==> src/rtl/dds_wg_pkg.sv <==
// Shared definitions for the UART command decoder: FSM state encoding,
// default command bytes, the write-ACK byte and a saturating increment helper.
package dds_wg_pkg;

  typedef enum logic [2:0] {
    IDLE,
    ADDR,
    DATA,
    WRITE,
    READ,
    TX_WAIT
  } state_t;

  localparam logic [7:0] DEF_CMD_WR = 8'h57;  // 'W'
  localparam logic [7:0] DEF_CMD_RD = 8'h52;  // 'R'
  localparam logic [7:0] ACK_BYTE   = 8'h06;

  function automatic logic [7:0] sat_inc8(input logic [7:0] v);
    return (v == 8'hFF) ? v : v + 8'd1;
  endfunction

endpackage

==> src/rtl/uart_cmd_timeout.sv <==
// Inter-byte gap counter: counts enabled cycles since the last clear and
// flags expiry on the cycle the count reaches TIMEOUT_CYCLES-1.
module uart_cmd_timeout #(
  parameter int TIMEOUT_CYCLES = 100000
) (
  input  logic clk,
  input  logic rst,
  input  logic i_clear,
  input  logic i_enable,
  output logic o_expire
);

  localparam int CNT_W = (TIMEOUT_CYCLES > 1) ? $clog2(TIMEOUT_CYCLES) : 1;
  localparam logic [CNT_W-1:0] LAST = CNT_W'(TIMEOUT_CYCLES - 1);

  logic [CNT_W-1:0] r_cnt;

  // Holds at LAST rather than wrapping; the decoder leaves ADDR/DATA on expiry anyway.
  always_ff @(posedge clk or posedge rst) begin
    if (rst) begin
      r_cnt <= '0;
    end else if (i_clear) begin
      r_cnt <= '0;
    end else if (i_enable && (r_cnt != LAST)) begin
      r_cnt <= r_cnt + CNT_W'(1);
    end
  end

  assign o_expire = i_enable && (r_cnt == LAST);

endmodule

==> src/rtl/uart_cmd_decoder.sv <==
// UART byte-stream command decoder: "W addr data" writes, "R addr" reads and
// returns the register byte. Define UART_CMD_WR_ACK_EN to send an ACK after writes.
module uart_cmd_decoder
  import dds_wg_pkg::*;
#(
  parameter int          TIMEOUT_CYCLES = 100000,
  parameter logic [7:0]  CMD_WR         = DEF_CMD_WR,
  parameter logic [7:0]  CMD_RD         = DEF_CMD_RD
) (
  input  logic       clk,
  input  logic       rst,
  input  logic       rx_valid_i,
  input  logic [7:0] rx_data_i,
  output logic       rx_ready_o,
  output logic       tx_valid_o,
  output logic [7:0] tx_data_o,
  input  logic       tx_ready_i,
  output logic       reg_wr_o,
  output logic       reg_rd_o,
  output logic [7:0] reg_addr_o,
  output logic [7:0] reg_data_o,
  input  logic [7:0] reg_data_i,
  output logic [7:0] err_cnt_o
);

  state_t     r_state;
  state_t     w_state_next;
  logic       r_cmd_rd;
  logic [7:0] r_addr;
  logic [7:0] r_data;
  logic [7:0] r_tx_data;
  logic [7:0] r_err_cnt;

  logic       w_accept;
  logic       w_expire;
  logic       w_gap_clear;
  logic       w_gap_en;
  logic       w_err_inc;
  logic       w_is_cmd;

  assign w_accept    = rx_valid_i && rx_ready_o;
  assign w_is_cmd    = (rx_data_i == CMD_WR) || (rx_data_i == CMD_RD);
  assign w_gap_en    = (r_state == ADDR) || (r_state == DATA);
  assign w_gap_clear = w_accept || (r_state == IDLE);

  uart_cmd_timeout #(
    .TIMEOUT_CYCLES(TIMEOUT_CYCLES)
  ) u_gap (
    .clk      (clk),
    .rst      (rst),
    .i_clear  (w_gap_clear),
    .i_enable (w_gap_en),
    .o_expire (w_expire)
  );

  always_ff @(posedge clk or posedge rst) begin
    if (rst) begin
      r_state <= IDLE;
    end else begin
      r_state <= w_state_next;
    end
  end

  // An accepted byte is checked before expiry so a late-but-in-time byte keeps the frame.
  always_comb begin
    w_state_next = r_state;
    w_err_inc    = 1'b0;
    rx_ready_o   = 1'b0;
    reg_wr_o     = 1'b0;
    reg_rd_o     = 1'b0;
    tx_valid_o   = 1'b0;
    case (r_state)
      IDLE: begin
        rx_ready_o = 1'b1;
        if (w_accept) begin
          if (w_is_cmd) begin
            w_state_next = ADDR;
          end else begin
            w_err_inc = 1'b1;
          end
        end
      end
      ADDR: begin
        rx_ready_o = 1'b1;
        if (w_accept) begin
          w_state_next = r_cmd_rd ? READ : DATA;
        end else if (w_expire) begin
          w_state_next = IDLE;
          w_err_inc    = 1'b1;
        end
      end
      DATA: begin
        rx_ready_o = 1'b1;
        if (w_accept) begin
          w_state_next = WRITE;
        end else if (w_expire) begin
          w_state_next = IDLE;
          w_err_inc    = 1'b1;
        end
      end
      WRITE: begin
        reg_wr_o = 1'b1;
`ifdef UART_CMD_WR_ACK_EN
        w_state_next = TX_WAIT;
`else
        w_state_next = IDLE;
`endif
      end
      READ: begin
        reg_rd_o     = 1'b1;
        w_state_next = TX_WAIT;
      end
      TX_WAIT: begin
        tx_valid_o = 1'b1;
        if (tx_ready_i) begin
          w_state_next = IDLE;
        end
      end
      default: begin
        w_state_next = IDLE;
      end
    endcase
  end

  always_ff @(posedge clk or posedge rst) begin
    if (rst) begin
      r_cmd_rd  <= 1'b0;
      r_addr    <= 8'h00;
      r_data    <= 8'h00;
      r_tx_data <= 8'h00;
      r_err_cnt <= 8'h00;
    end else begin
      if ((r_state == IDLE) && w_accept && w_is_cmd) begin
        r_cmd_rd <= (rx_data_i == CMD_RD);
      end
      if ((r_state == ADDR) && w_accept) begin
        r_addr <= rx_data_i;
      end
      if ((r_state == DATA) && w_accept) begin
        r_data <= rx_data_i;
      end
      if (r_state == READ) begin
        r_tx_data <= reg_data_i;
      end
`ifdef UART_CMD_WR_ACK_EN
      if (r_state == WRITE) begin
        r_tx_data <= ACK_BYTE;
      end
`endif
      if (w_err_inc) begin
        r_err_cnt <= sat_inc8(r_err_cnt);
      end
    end
  end

  assign reg_addr_o = r_addr;
  assign reg_data_o = r_data;
  assign tx_data_o  = r_tx_data;
  assign err_cnt_o  = r_err_cnt;

endmodule

==> config.mk <==
export PLATFORM = ihp-sg13g2
export DESIGN_NAME = uart_cmd_decoder
export DESIGN_NICKNAME = d
export VERILOG_FILES = /design/src/rtl/dds_wg_pkg.sv /design/src/rtl/uart_cmd_timeout.sv /design/src/rtl/uart_cmd_decoder.sv
export SDC_FILE = /design/constraint.sdc
export NUM_CORES = 1
export LEC_CHECK = 0
export CORE_UTILIZATION = 26
export CTS_BUF_LIST = sg13g2_buf_16
export CTS_CLUSTER_DIAMETER = 50
export DETAILED_ROUTE_END_ITERATION = 16
export DONT_BUFFER_PORTS = 1
export SLEW_MARGIN = 20
export SYNTH_ARGS = -nofsm -noshare
export SYNTH_HDL_FRONTEND = slang
export SYNTH_HIERARCHICAL = 1
export SYNTH_SLANG_ARGS = --single-unit
export TNS_END_PERCENT = 5
==> constraint.sdc <==
create_clock -name clk -period 1.9 [get_ports clk]
set_input_delay 0.285 -clock clk [delete_from_list [all_inputs] [get_ports clk]]
set_output_delay 0.285 -clock clk [all_outputs]
set_load 0.01 [all_outputs]
==> ihp-sg13g2_excerpts/config.mk <==
# Some lines of ihp-sg13g2/config.mk
# A value set with ?= is a default, which the design's own settings replace.
export DONT_USE_CELLS += \
sg13g2_lgcp_1 \
sg13g2_sighold \
sg13g2_slgcp_1 \
sg13g2_dfrbp_2
export MIN_ROUTING_LAYER    ?= Metal2
export MAX_ROUTING_LAYER    ?= Metal5
==> ihp-sg13g2_excerpts/tech.lef <==
# Some lines of ihp-sg13g2/lef/sg13g2_tech.lef
LAYER Metal1
  TYPE ROUTING ;
  DIRECTION HORIZONTAL ;
  PITCH 0.42 ;
  WIDTH 0.16 ;
END Metal1
LAYER Metal2
  TYPE ROUTING ;
  DIRECTION VERTICAL ;
  PITCH 0.48 ;
  WIDTH 0.20 ;
END Metal2
LAYER Metal3
  TYPE ROUTING ;
  DIRECTION HORIZONTAL ;
  PITCH 0.42 ;
  WIDTH 0.20 ;
END Metal3
LAYER Metal4
  TYPE ROUTING ;
  DIRECTION VERTICAL ;
  PITCH 0.48 ;
  WIDTH 0.20 ;
END Metal4
LAYER Metal5
  TYPE ROUTING ;
  DIRECTION HORIZONTAL ;
  PITCH 0.42 ;
  WIDTH 0.20 ;
END Metal5
# Some lines of ihp-sg13g2/lef/sg13g2_stdcell.lef
SITE CoreSite
  CLASS CORE ;
  SIZE 0.48 BY 3.78 ;
END CoreSite
==> ihp-sg13g2_excerpts/setRC.tcl <==
# Some lines of ihp-sg13g2/setRC.tcl
# Resistance in kohm and capacitance in pF, per um of wire. Final timing uses extracted values instead.
set_layer_rc -layer Metal2 -resistance 2.53519E-03 -capacitance 1.69121E-04
set_layer_rc -layer Metal3 -resistance 1.54329E-03 -capacitance 1.82832E-04
set_layer_rc -layer Metal4 -resistance 6.31424E-04 -capacitance 1.66454E-04
set_layer_rc -layer Metal5 -resistance 6.84051E-04 -capacitance 8.57431E-05
set_wire_rc -signal -resistance 2.07259E-03 -capacitance 1.73072E-04
set_wire_rc -clock -resistance 2.48603E-03 -capacitance 1.44812E-04
==> ihp-sg13g2_excerpts/cells.lib <==
/* Parts of the Liberty data used for synthesis and timing (excerpt, values as in the source).
   Cells: for some kinds of gate, the type with the most instances after synthesis (run 1). It also
   covers part of the worst setup path after layout (run 1). Delay tables are given for some arcs of
   that path, cut to the rows and columns near its slews and loads. Where several tables fit an
   arc's edges, the slowest sets its delay; tables that set no delay on this path are left out.
   Other cells, attributes and tables are omitted. */
/* ihp-sg13g2/lib/sg13g2_stdcell_typ_1p20V_25C.lib */
library (sg13g2_stdcell_typ_1p20V_25C) {
  delay_model : table_lookup;
  capacitive_load_unit (1,pf);
  leakage_power_unit : "1pW";
  time_unit : "1ns";
  voltage_unit : "1V";
  input_threshold_pct_fall : 50;
  input_threshold_pct_rise : 50;
  nom_temperature : 25;
  nom_voltage : 1.2;
  output_threshold_pct_fall : 50;
  output_threshold_pct_rise : 50;
  slew_lower_threshold_pct_fall : 20;
  slew_lower_threshold_pct_rise : 20;
  slew_upper_threshold_pct_fall : 80;
  slew_upper_threshold_pct_rise : 80;
  operating_conditions (sg13g2_stdcell_typ_1p20V_25C) {
    process : 1;
    temperature : 25;
    voltage : 1.2;
  }
  lu_table_template (TIMING_DELAY_7x7ds1) {
    variable_1 : input_net_transition;
    variable_2 : total_output_net_capacitance;
  }
  cell (sg13g2_and2_1) {
    area : 9.072;
    pin (X) {
      direction : "output";
      function : "(A*B)";
      max_capacitance : 0.3;
      timing () {
        related_pin : "B";
        timing_sense : positive_unate;
        timing_type : combinational;
        cell_rise (TIMING_DELAY_7x7ds1) {
          index_1 ("0.0186, 0.0966");
          index_2 ("0.001, 0.0234, 0.039");
          values ( \
            "0.0708644, 0.139707, 0.183297", \
            "0.101782, 0.171414, 0.21506" \
          );
        }
      }
    }
    pin (A) {
      direction : "input";
      capacitance : 0.00254256;
    }
    pin (B) {
      direction : "input";
      capacitance : 0.00253612;
    }
  }
  cell (sg13g2_dfrbpq_1) {
    area : 48.9888;
    cell_leakage_power : 510.516;
    pin (Q) {
      direction : "output";
      function : "IQ";
      max_capacitance : 0.3;
      timing () {
        related_pin : "CLK";
        timing_sense : non_unate;
        timing_type : rising_edge;
        cell_fall (TIMING_DELAY_7x7ds1) {
          index_1 ("0.0186, 0.0966");
          index_2 ("0.001, 0.0234");
          values ( \
            "0.154285, 0.209118", \
            "0.191894, 0.246853" \
          );
        }
      }
    }
    pin (CLK) {
      direction : "input";
      capacitance : 0.00276968;
    }
    pin (D) {
      direction : "input";
      capacitance : 0.00141962;
    }
    pin (RESET_B) {
      direction : "input";
      capacitance : 0.00508666;
    }
    ff (IQ,IQN) {
      clear : "RESET_B'";
      clocked_on : "CLK";
      next_state : "D";
    }
  }
  cell (sg13g2_mux2_1) {
    area : 18.144;
    cell_leakage_power : 246.339;
    pin (X) {
      direction : "output";
      function : "(!S*A0)+(S*A1)";
      max_capacitance : 0.3;
      timing () {
        related_pin : "S";
        timing_sense : negative_unate;
        timing_type : combinational;
        when : "(A0 * !A1)";
        cell_rise (TIMING_DELAY_7x7ds1) {
          index_1 ("0.0966, 0.174");
          index_2 ("0.001, 0.0234");
          values ( \
            "0.148863, 0.218209", \
            "0.169573, 0.238893" \
          );
        }
      }
    }
    pin (A0) {
      direction : "input";
      capacitance : 0.00278055;
    }
    pin (A1) {
      direction : "input";
      capacitance : 0.00288461;
    }
    pin (S) {
      direction : "input";
      capacitance : 0.00505031;
    }
  }
  cell (sg13g2_nand4_1) {
    area : 10.8864;
    pin (Y) {
      direction : "output";
      function : "!(A*B*C*D)";
      max_capacitance : 0.3;
      timing () {
        related_pin : "D";
        timing_sense : negative_unate;
        timing_type : combinational;
        cell_fall (TIMING_DELAY_7x7ds1) {
          index_1 ("0.174, 0.3294");
          index_2 ("0.001, 0.0234, 0.039");
          values ( \
            "0.1265, 0.313436, 0.436884", \
            "0.15249, 0.354015, 0.480567" \
          );
        }
      }
    }
    pin (A) {
      direction : "input";
      capacitance : 0.00287103;
    }
    pin (B) {
      direction : "input";
      capacitance : 0.00301034;
    }
    pin (C) {
      direction : "input";
      capacitance : 0.00302907;
    }
    pin (D) {
      direction : "input";
      capacitance : 0.00299934;
    }
  }
  cell (sg13g2_nor2_1) {
    area : 7.2576;
    cell_leakage_power : 82.9235;
    pin (Y) {
      direction : "output";
      function : "!(A+B)";
      max_capacitance : 0.3;
    }
    pin (A) {
      direction : "input";
      capacitance : 0.00304068;
    }
    pin (B) {
      direction : "input";
      capacitance : 0.00291906;
    }
  }
  cell (sg13g2_o21ai_1) {
    area : 9.072;
    pin (Y) {
      direction : "output";
      function : "!((A1+A2)*B1)";
      max_capacitance : 0.3;
      timing () {
        related_pin : "B1";
        timing_sense : negative_unate;
        timing_type : combinational;
        when : "(!A1 * A2)";
        cell_rise (TIMING_DELAY_7x7ds1) {
          index_1 ("0.0186, 0.0966");
          index_2 ("0.0234, 0.039");
          values ( \
            "0.103863, 0.156151", \
            "0.147256, 0.200681" \
          );
        }
      }
    }
    pin (A1) {
      direction : "input";
      capacitance : 0.00337155;
    }
    pin (A2) {
      direction : "input";
      capacitance : 0.0033406;
    }
    pin (B1) {
      direction : "input";
      capacitance : 0.00320963;
    }
  }
  cell (sg13g2_or3_1) {
    area : 12.7008;
    pin (X) {
      direction : "output";
      function : "(A+B+C)";
      max_capacitance : 0.3;
      timing () {
        related_pin : "B";
        timing_sense : positive_unate;
        timing_type : combinational;
        cell_fall (TIMING_DELAY_7x7ds1) {
          index_1 ("0.0186, 0.0966, 0.174");
          index_2 ("0.001, 0.0234");
          values ( \
            "0.128107, 0.203094", \
            "0.156272, 0.231527", \
            "0.177169, 0.254006" \
          );
        }
      }
    }
    pin (A) {
      direction : "input";
      capacitance : 0.00259423;
    }
    pin (B) {
      direction : "input";
      capacitance : 0.00252763;
    }
    pin (C) {
      direction : "input";
      capacitance : 0.00240308;
    }
  }
  cell (sg13g2_xnor2_1) {
    area : 14.5152;
    pin (Y) {
      direction : "output";
      function : "!(A^B)";
      max_capacitance : 0.3;
      timing () {
        related_pin : "B";
        timing_sense : positive_unate;
        timing_type : combinational;
        when : "A";
        cell_fall (TIMING_DELAY_7x7ds1) {
          index_1 ("0.0186, 0.0966");
          index_2 ("0.001, 0.0234, 0.039");
          values ( \
            "0.0719399, 0.16319, 0.226812", \
            "0.103958, 0.197621, 0.261463" \
          );
        }
      }
    }
    pin (A) {
      direction : "input";
      capacitance : 0.00562179;
    }
    pin (B) {
      direction : "input";
      capacitance : 0.00508831;
    }
  }
}
# Use of the excerpt's cells after synthesis (run 1)
# synth_cell_usage
cell,n,area_um2
dfrbpq_1,53,2596.4
mux2_1,28,508.0
nor2_1,19,137.9
xnor2_1,13,188.7
o21ai_1,8,72.6
nand4_1,7,76.2
and2_1,5,45.4
or3_1,1,12.7
other types (24),103,1030.5
total,237,4668.4

# Cell delays on the worst setup path of the routed design (run 1)
# Extracted parasitics: loads include the wires, and delays are computed at the effective capacitance, not at the whole load.
# layout_launch
path_kind,register to register
launch_clk_at_ns,0.1607
# layout_arcs
cell,pins,edges,wire_delay_in_ns,input_slew_ns,output_load_pF,cell_delay_ns
dfrbpq_1,CLK->Q,rise->fall,0.0000,0.0232,0.0199,0.2028
xnor2_1,B->Y,fall->fall,0.0002,0.0688,0.0083,0.1226
nor2_1,B->Y,fall->rise,0.0000,0.0676,0.0067,0.0853
and3_2,A->X,rise->rise,0.0001,0.0782,0.0158,0.1673
and2_1,B->X,rise->rise,0.0002,0.0570,0.0106,0.1158
and4_1,B->X,rise->rise,0.0001,0.0559,0.0082,0.1686
nand2b_1,B->Y,rise->fall,0.0001,0.0578,0.0074,0.0782
or3_1,B->X,fall->fall,0.0000,0.0578,0.0045,0.1541
o21ai_1,B1->Y,fall->rise,0.0000,0.0382,0.0306,0.1385
nand4_1,D->Y,rise->fall,0.0009,0.3240,0.0060,0.1968
mux2_1,S->X,fall->rise,0.0000,0.1188,0.0021,0.1583
# layout_capture
t_arrival_ns,1.7506
required_ns,1.9450
path_slack_ns,0.1943

==> results of run 1 <==
-- where the power goes --
group          total (mW)  internal, mW  switching [mW]
Clock                1.01         0.693           0.321
Sequential           2.09          1.89           0.201
Combinational       0.494         0.244           0.251
Total                3.60          2.82           0.773
-- cells by family after synthesis --
logic type	synth area share
AOI/OAI and AO/OA	0.0490
DFF	0.556
xor gates and xnor gates	0.0466
muxes	0.109
buffers and inverters	0.0451
and+or+nand+nor	0.194
-- per-layer routing --
metal,part of all wire,track usage,vias to the layer above
Metal5,0,0,-
Metal2,0.52,0.0982,823
Metal4,0.013,0,0
Metal3,0.47,0.0674,16
Metal1,-,-,924
-- layout make-up --
| type | count | area [sq um] |
|---|---|---|
| Sequential cell | 53 | 2600 |
| Fill cell | 1145 | 12500 |
| Timing Repair Buffer | 26 | 189 |
| Multi-Input combinational cell | 160 | 1860 |
| Clock buffer | 9 | 408 |
| Clock inverter | 3 | 16.3 |
| Inverter | 14 | 76.2 |
-- repair_timing --
item / 4_1_cts / 5_1_grt
endpoints found under the setup margin: 0 / 4
resized for setup: 0 / 1
setup buffers: 0 / 4
-- sequential cells by signal (all words and copies together) (netlist names) --
signal,count
err_cnt_o,8
r_cmd_rd,1
r_state,3
reg_addr_o,8
reg_data_o,8
tx_data_o,8
u_gap/r_cnt,17
-- placed cells by master, fill, tap and decap left out, types with 2 or more instances in the layout --
master	count
nor3_1	12
nor4_2	5
xor2_1	2
mux2_1	28
buf_1	26
dfrbpq_1	53
o21ai_1	8
buf_16	9
inv_1	17
a21oi_1	13
xnor2_1	13
and4_1	2
nor2_1	19
nand4_1	7
nand2b_1	7
nand2_1	11
and2_1	5
nor4_1	7
nand3_1	10
-- worst max-delay path by stage --
| stage | depth (start not counted) | to |
|---|---|---|
| 2_1_floorplan | 11 | err_cnt_o[3] |
| 3_3_place_gp | 10 | err_cnt_o[6] |
| 3_5_place_dp | 10 | err_cnt_o[6] |
| 4_1_cts | 10 | err_cnt_o[3] |
| 5_1_grt | 10 | err_cnt_o[6] |
| 6_report | 10 | err_cnt_o[3] |
-- stage by stage --
| step | setup WS [ps] | total power, mW | cell area (sq um) |
|---|---|---|---|
| CTS | 135 | 3.64 | 5120 |
| global route | 11.9 | 3.76 | 5150 |
| detailed placement | 158 | 2.61 | 4690 |
| finish | 194 | 3.60 | 5150 |
| floorplan | 174 | 2.45 | 4670 |
| global placement | 194 | 2.59 | 4690 |
-- worst max-delay path: stages (launching register included) --
cell,delay (ps)
dfrbpq_1,200
xnor2_1,120
nor2_1,90
and3_2,170
and2_1,120
and4_1,170
nand2b_1,80
or3_1,150
o21ai_1,140
nand4_1,200
mux2_1,160
==> results_dict.tcl, run 1 <==
set metrics [dict create \
    status "completed" \
    synth_seq_cells 53 \
    synth_area_sq_mm 0.00467 \
    wl_metal2_microns 4240 \
    min_from "rx_data_i[0]" \
    final_util 0.292 \
    synth_top_cell_by_area "dfrbpq_1" \
    synth_commonest_cells "dfrbpq_1, mux2_1, nor2_1, inv_1" \
    r2r_end "err_cnt_o[3]" \
    io_buffers 0 \
    max-cap-violations 0 \
    startpoint "r_state[0]" \
    rsz0062_at_grt "no" \
    slew_headroom 0.852 \
    cts.sinks 53 \
    layout_min_cycle_time_ps 1710 \
    clock.fmax_ghz 0.586 \
    worst-setup-path-type "reg2reg" \
    synth.distinct_cells 32 \
    ys.flop_type "dfrbpq_1" \
    whs_endpoint "r_cmd_rd" \
    r2r_slack_ps 190 \
    die_x_microns 169 \
    vias 1763 \
    drt-total-wl_microns 8170 \
    dieHeight_microns 169 \
    synth_area_leaders "dfrbpq_1, mux2_1, xnor2_1" \
    clk_pin_slew_ps 20 \
    metal3_length_microns 3820 \
    synthCells 237 \
    area_delta_synth_final_pct 10.3 \
    rows 35 \
    hold_path_class "in2reg" \
    dp_cells 249 \
    cts_hold_buf 0 \
    worstMarginPinSlew_ps 372 \
    critPathArrivalTime_ps 1750 \
    wl_per_cell_microns 30.8 \
    grt-ovfl-total 0 \
    reg2reg_depth 10 \
    track_usage 0.0406 \
    ys.warnings.count 4 \
    r2r_start "r_state[0]" \
    hpwl_microns 6420 \
    core_sq_mm 0.0177 \
    critPathRequiredTime_ps 1940 \
    min_period_over_period 0.898 \
    tns_ps 0 \
    p_leak_nw 811 \
    synth_top_area_share 0.556 \
    cts_tree "done" \
    nets 284 \
    final_antenna_net_count 0 \
    postSynthAreaPerCell_sq_um 19.7 \
    slew_violations 0 \
    n_tap_cell 0 \
    peakVddDrop_uv 4950 \
    hold_slack_ps 209 \
    power.density_mw_per_mm2 699 \
    setup_viol 0 \
    ys_seq_area_frac 0.556 \
    clock_path_buffers 2 \
    die_area_sq_mm 0.0286 \
    grt_pass1_vias 1843 \
    io-pin-count 56 \
    finalHoldViolCount 0 \
    drive_above_1_share 0.0717 \
    worst-path-max-fanout 7 \
    drt_iter0_markers 70 \
    diodes 0 \
    root_buffer "buf_16" \
    initial_core_util 0.264 \
    viasPerCell 6.65 \
    drc 0 \
    routabilityCongestion 0.456 \
    cp-end-kind "flip-flop" \
    holdPathStages 1 \
    cts_buffers 9 \
    htree_levels 3 \
    insertion_delay_ps 160 \
    mappedNetlistNets 257 \
    finClkSkew_ps 2.23 \
    drv_fanout 0 \
    antenna_found_initial 0 \
    grt_pass1_wl_microns 12700 \
    metal4WireLength_microns 106 \
    dr.pass1.iters 4 \
    worst_setup_path_start_kind "flip-flop" \
    synth.most_common_cell "dfrbpq_1" \
    instances_no_fill 265 \
    grt_max_degree 9 \
]
Power figures use the tool's default switching activity.
==> run 2, diff against run 1 <==
==> constraint.sdc (replaced) <==
create_clock -name clk -period 1.9 [get_ports clk]
set_input_delay 0.38 -clock clk [delete_from_list [all_inputs] [get_ports clk]]
set_output_delay 0.38 -clock clk [all_outputs]
set_load 0.01 [all_outputs]
==> run 2 against run 1 <==
  * Critical path depth did not move
  * Largest power group unchanged
  * Wire length up 0.55%
  * First-iteration DRC count is 29% higher
  * Core utilization fell by 0.12 points
  * Maximum frequency shrank 2.0%
  * Cell count fell by 1.1%
  * Sequential power about the same
  * Power about the same
  * Via count down 2.5%
==> results_dict.tcl, run 2 (synthesis gave the netlist of run 1 again) <==
set metrics [dict create \
    status "completed" \
    root_buffer "buf_16" \
    diodes 0 \
    fillCellCount 1154 \
    core_sq_mm 0.0177 \
    slew_violations 0 \
    finClkSkew_ps 2.11 \
    max-cap-violations 0 \
    htree_levels 3 \
    layout_commonest_cell "dfrbpq_1" \
    wl_per_cell_microns 31.3 \
    startpoint "r_state[0]" \
    grt-ovfl-total 0 \
    cts_buffers 9 \
    r2r_end "err_cnt_o[3]" \
    grt_pass1_vias 1791 \
    nets 281 \
    finalHoldViolCount 0 \
    setup_viol 0 \
    holdPathStages 1 \
    layout_min_cycle_time_ps 1740 \
    worst_setup_path_start_kind "flip-flop" \
    min_period_over_period 0.916 \
    peakVddDrop_uv 4860 \
    hold_path_class "in2reg" \
    n_tap_cell 0 \
    grt_pass1_wl_microns 12400 \
    dieHeight_microns 169 \
    drive_above_1_share 0.0725 \
    r2r_start "r_state[0]" \
    antenna_found_initial 0 \
    p_leak_nw 812 \
    power.density_mw_per_mm2 702 \
    final_cell_mix "dfrbpq_1, mux2_1, buf_1, nor2_1, inv_1" \
    path_cells "xnor2_1 -> nor2_1 -> and3_2 -> and2_1 -> and4_1 -> nand2b_1 -> or3_1 -> o21ai_1 -> nand4_1 -> mux2_1" \
    drt_iter0_markers 90 \
    slowest_delay_ps 210 \
    critPathRequiredTime_ps 1950 \
    drc 0 \
    whs_endpoint "r_cmd_rd" \
    initial_core_util 0.264 \
    die_area_sq_mm 0.0286 \
    worstMarginPinSlew_ps 366 \
    cp-end-kind "flip-flop" \
    cts.sinks 53 \
    cts_tree "done" \
    r2r_slack_ps 160 \
    slew_headroom 0.854 \
    drt-total-wl_microns 8210 \
    top_register "u_gap/r_cnt" \
    crit_slowest_cell "nand4_1" \
    area_delta_synth_final_pct 9.79 \
    reg2reg_depth 10 \
    routabilityCongestion 0.453 \
    min_from "rx_data_i[0]" \
    critPathArrivalTime_ps 1790 \
    die_x_microns 169 \
    tns_ps 0 \
    dr.pass1.iters 4 \
    track_usage 0.0399 \
    multi_input_area_sq_mm 0.00186 \
    final_antenna_net_count 0 \
    total_power_mw 3.60 \
    rows 35 \
    largest_reg_flops 17 \
    clk_pin_slew_ps 20 \
    viasPerCell 6.56 \
    register_area_sq_mm 0.00260 \
    clock.fmax_ghz 0.575 \
    worst-setup-path-type "reg2reg" \
    grt_max_degree 9 \
    insertion_delay_ps 160 \
    io_buffers 0 \
    worst-path-max-fanout 7 \
    clock_path_buffers 2 \
    vias 1719 \
    io-pin-count 56 \
    hpwl_microns 6490 \
    hold_slack_ps 306 \
    drv_fanout 0 \
    rsz0062_at_grt "no" \
]
run 2: layer usage:
metal	wire, microns	GRT usage
Metal2	4470	0.0987
Metal3	3710	0.0645
Metal4	37	0
Metal5	0	0
run 2: timing repair:
action                     CTS  global route
setup buffers                0             1
setup endpoints to repair    0             3
resized for setup            0             1
hold buffers                 0             0
run 2: power breakdown:
group / total (mW) / internal (mW) / switching [mW]
combinational: 0.495 / 0.241 / 0.254
sequential: 2.09 / 1.89 / 0.204
clock: 1.01 / 0.693 / 0.321
total: 3.60 / 2.82 / 0.778
run 2: metrics by stage:
stage / cell area (sq um) / instances / util / setup WS (ps)
final: 5130 / 262 / 0.290 / 160
after global routing: 5130 / 262 / 0.290 / 2.21
after CTS: 5120 / 261 / 0.290 / 137
after detailed placement: 4690 / 249 / 0.266 / 155
after global placement: 4690 / 249 / 0.266 / 203
after floorplan: 4670 / 237 / - / 174
run 2: worst max-delay path by stage:
stage | to | slack [ps] | depth (start not counted)
final | err_cnt_o[3] | 160 | 10
after global routing | err_cnt_o[6] | 2 | 10
after CTS | err_cnt_o[6] | 140 | 10
after detailed placement | err_cnt_o[6] | 150 | 10
after global placement | err_cnt_o[6] | 200 | 10
after floorplan | err_cnt_o[3] | 170 | 11
run 2: area by class of cell:
| cell class | instances | area share |
|---|---|---|
| Clock buffer | 9 | 0.0796 |
| Inverter | 14 | 0.0149 |
| Multi-Input combinational cell | 160 | 0.363 |
| Timing Repair Buffer | 23 | 0.0326 |
| Clock inverter | 3 | 0.00319 |
| Sequential cell | 53 | 0.507 |
run 2: critical path, delay by kind of cell (launching register included):
family                    cells  cell delay [ps]
DFF                           1              200
xor gates and xnor gates      1              120
muxes                         1              160
and+or+nand+nor               7              990
AOI/OAI and AO/OA             1              140
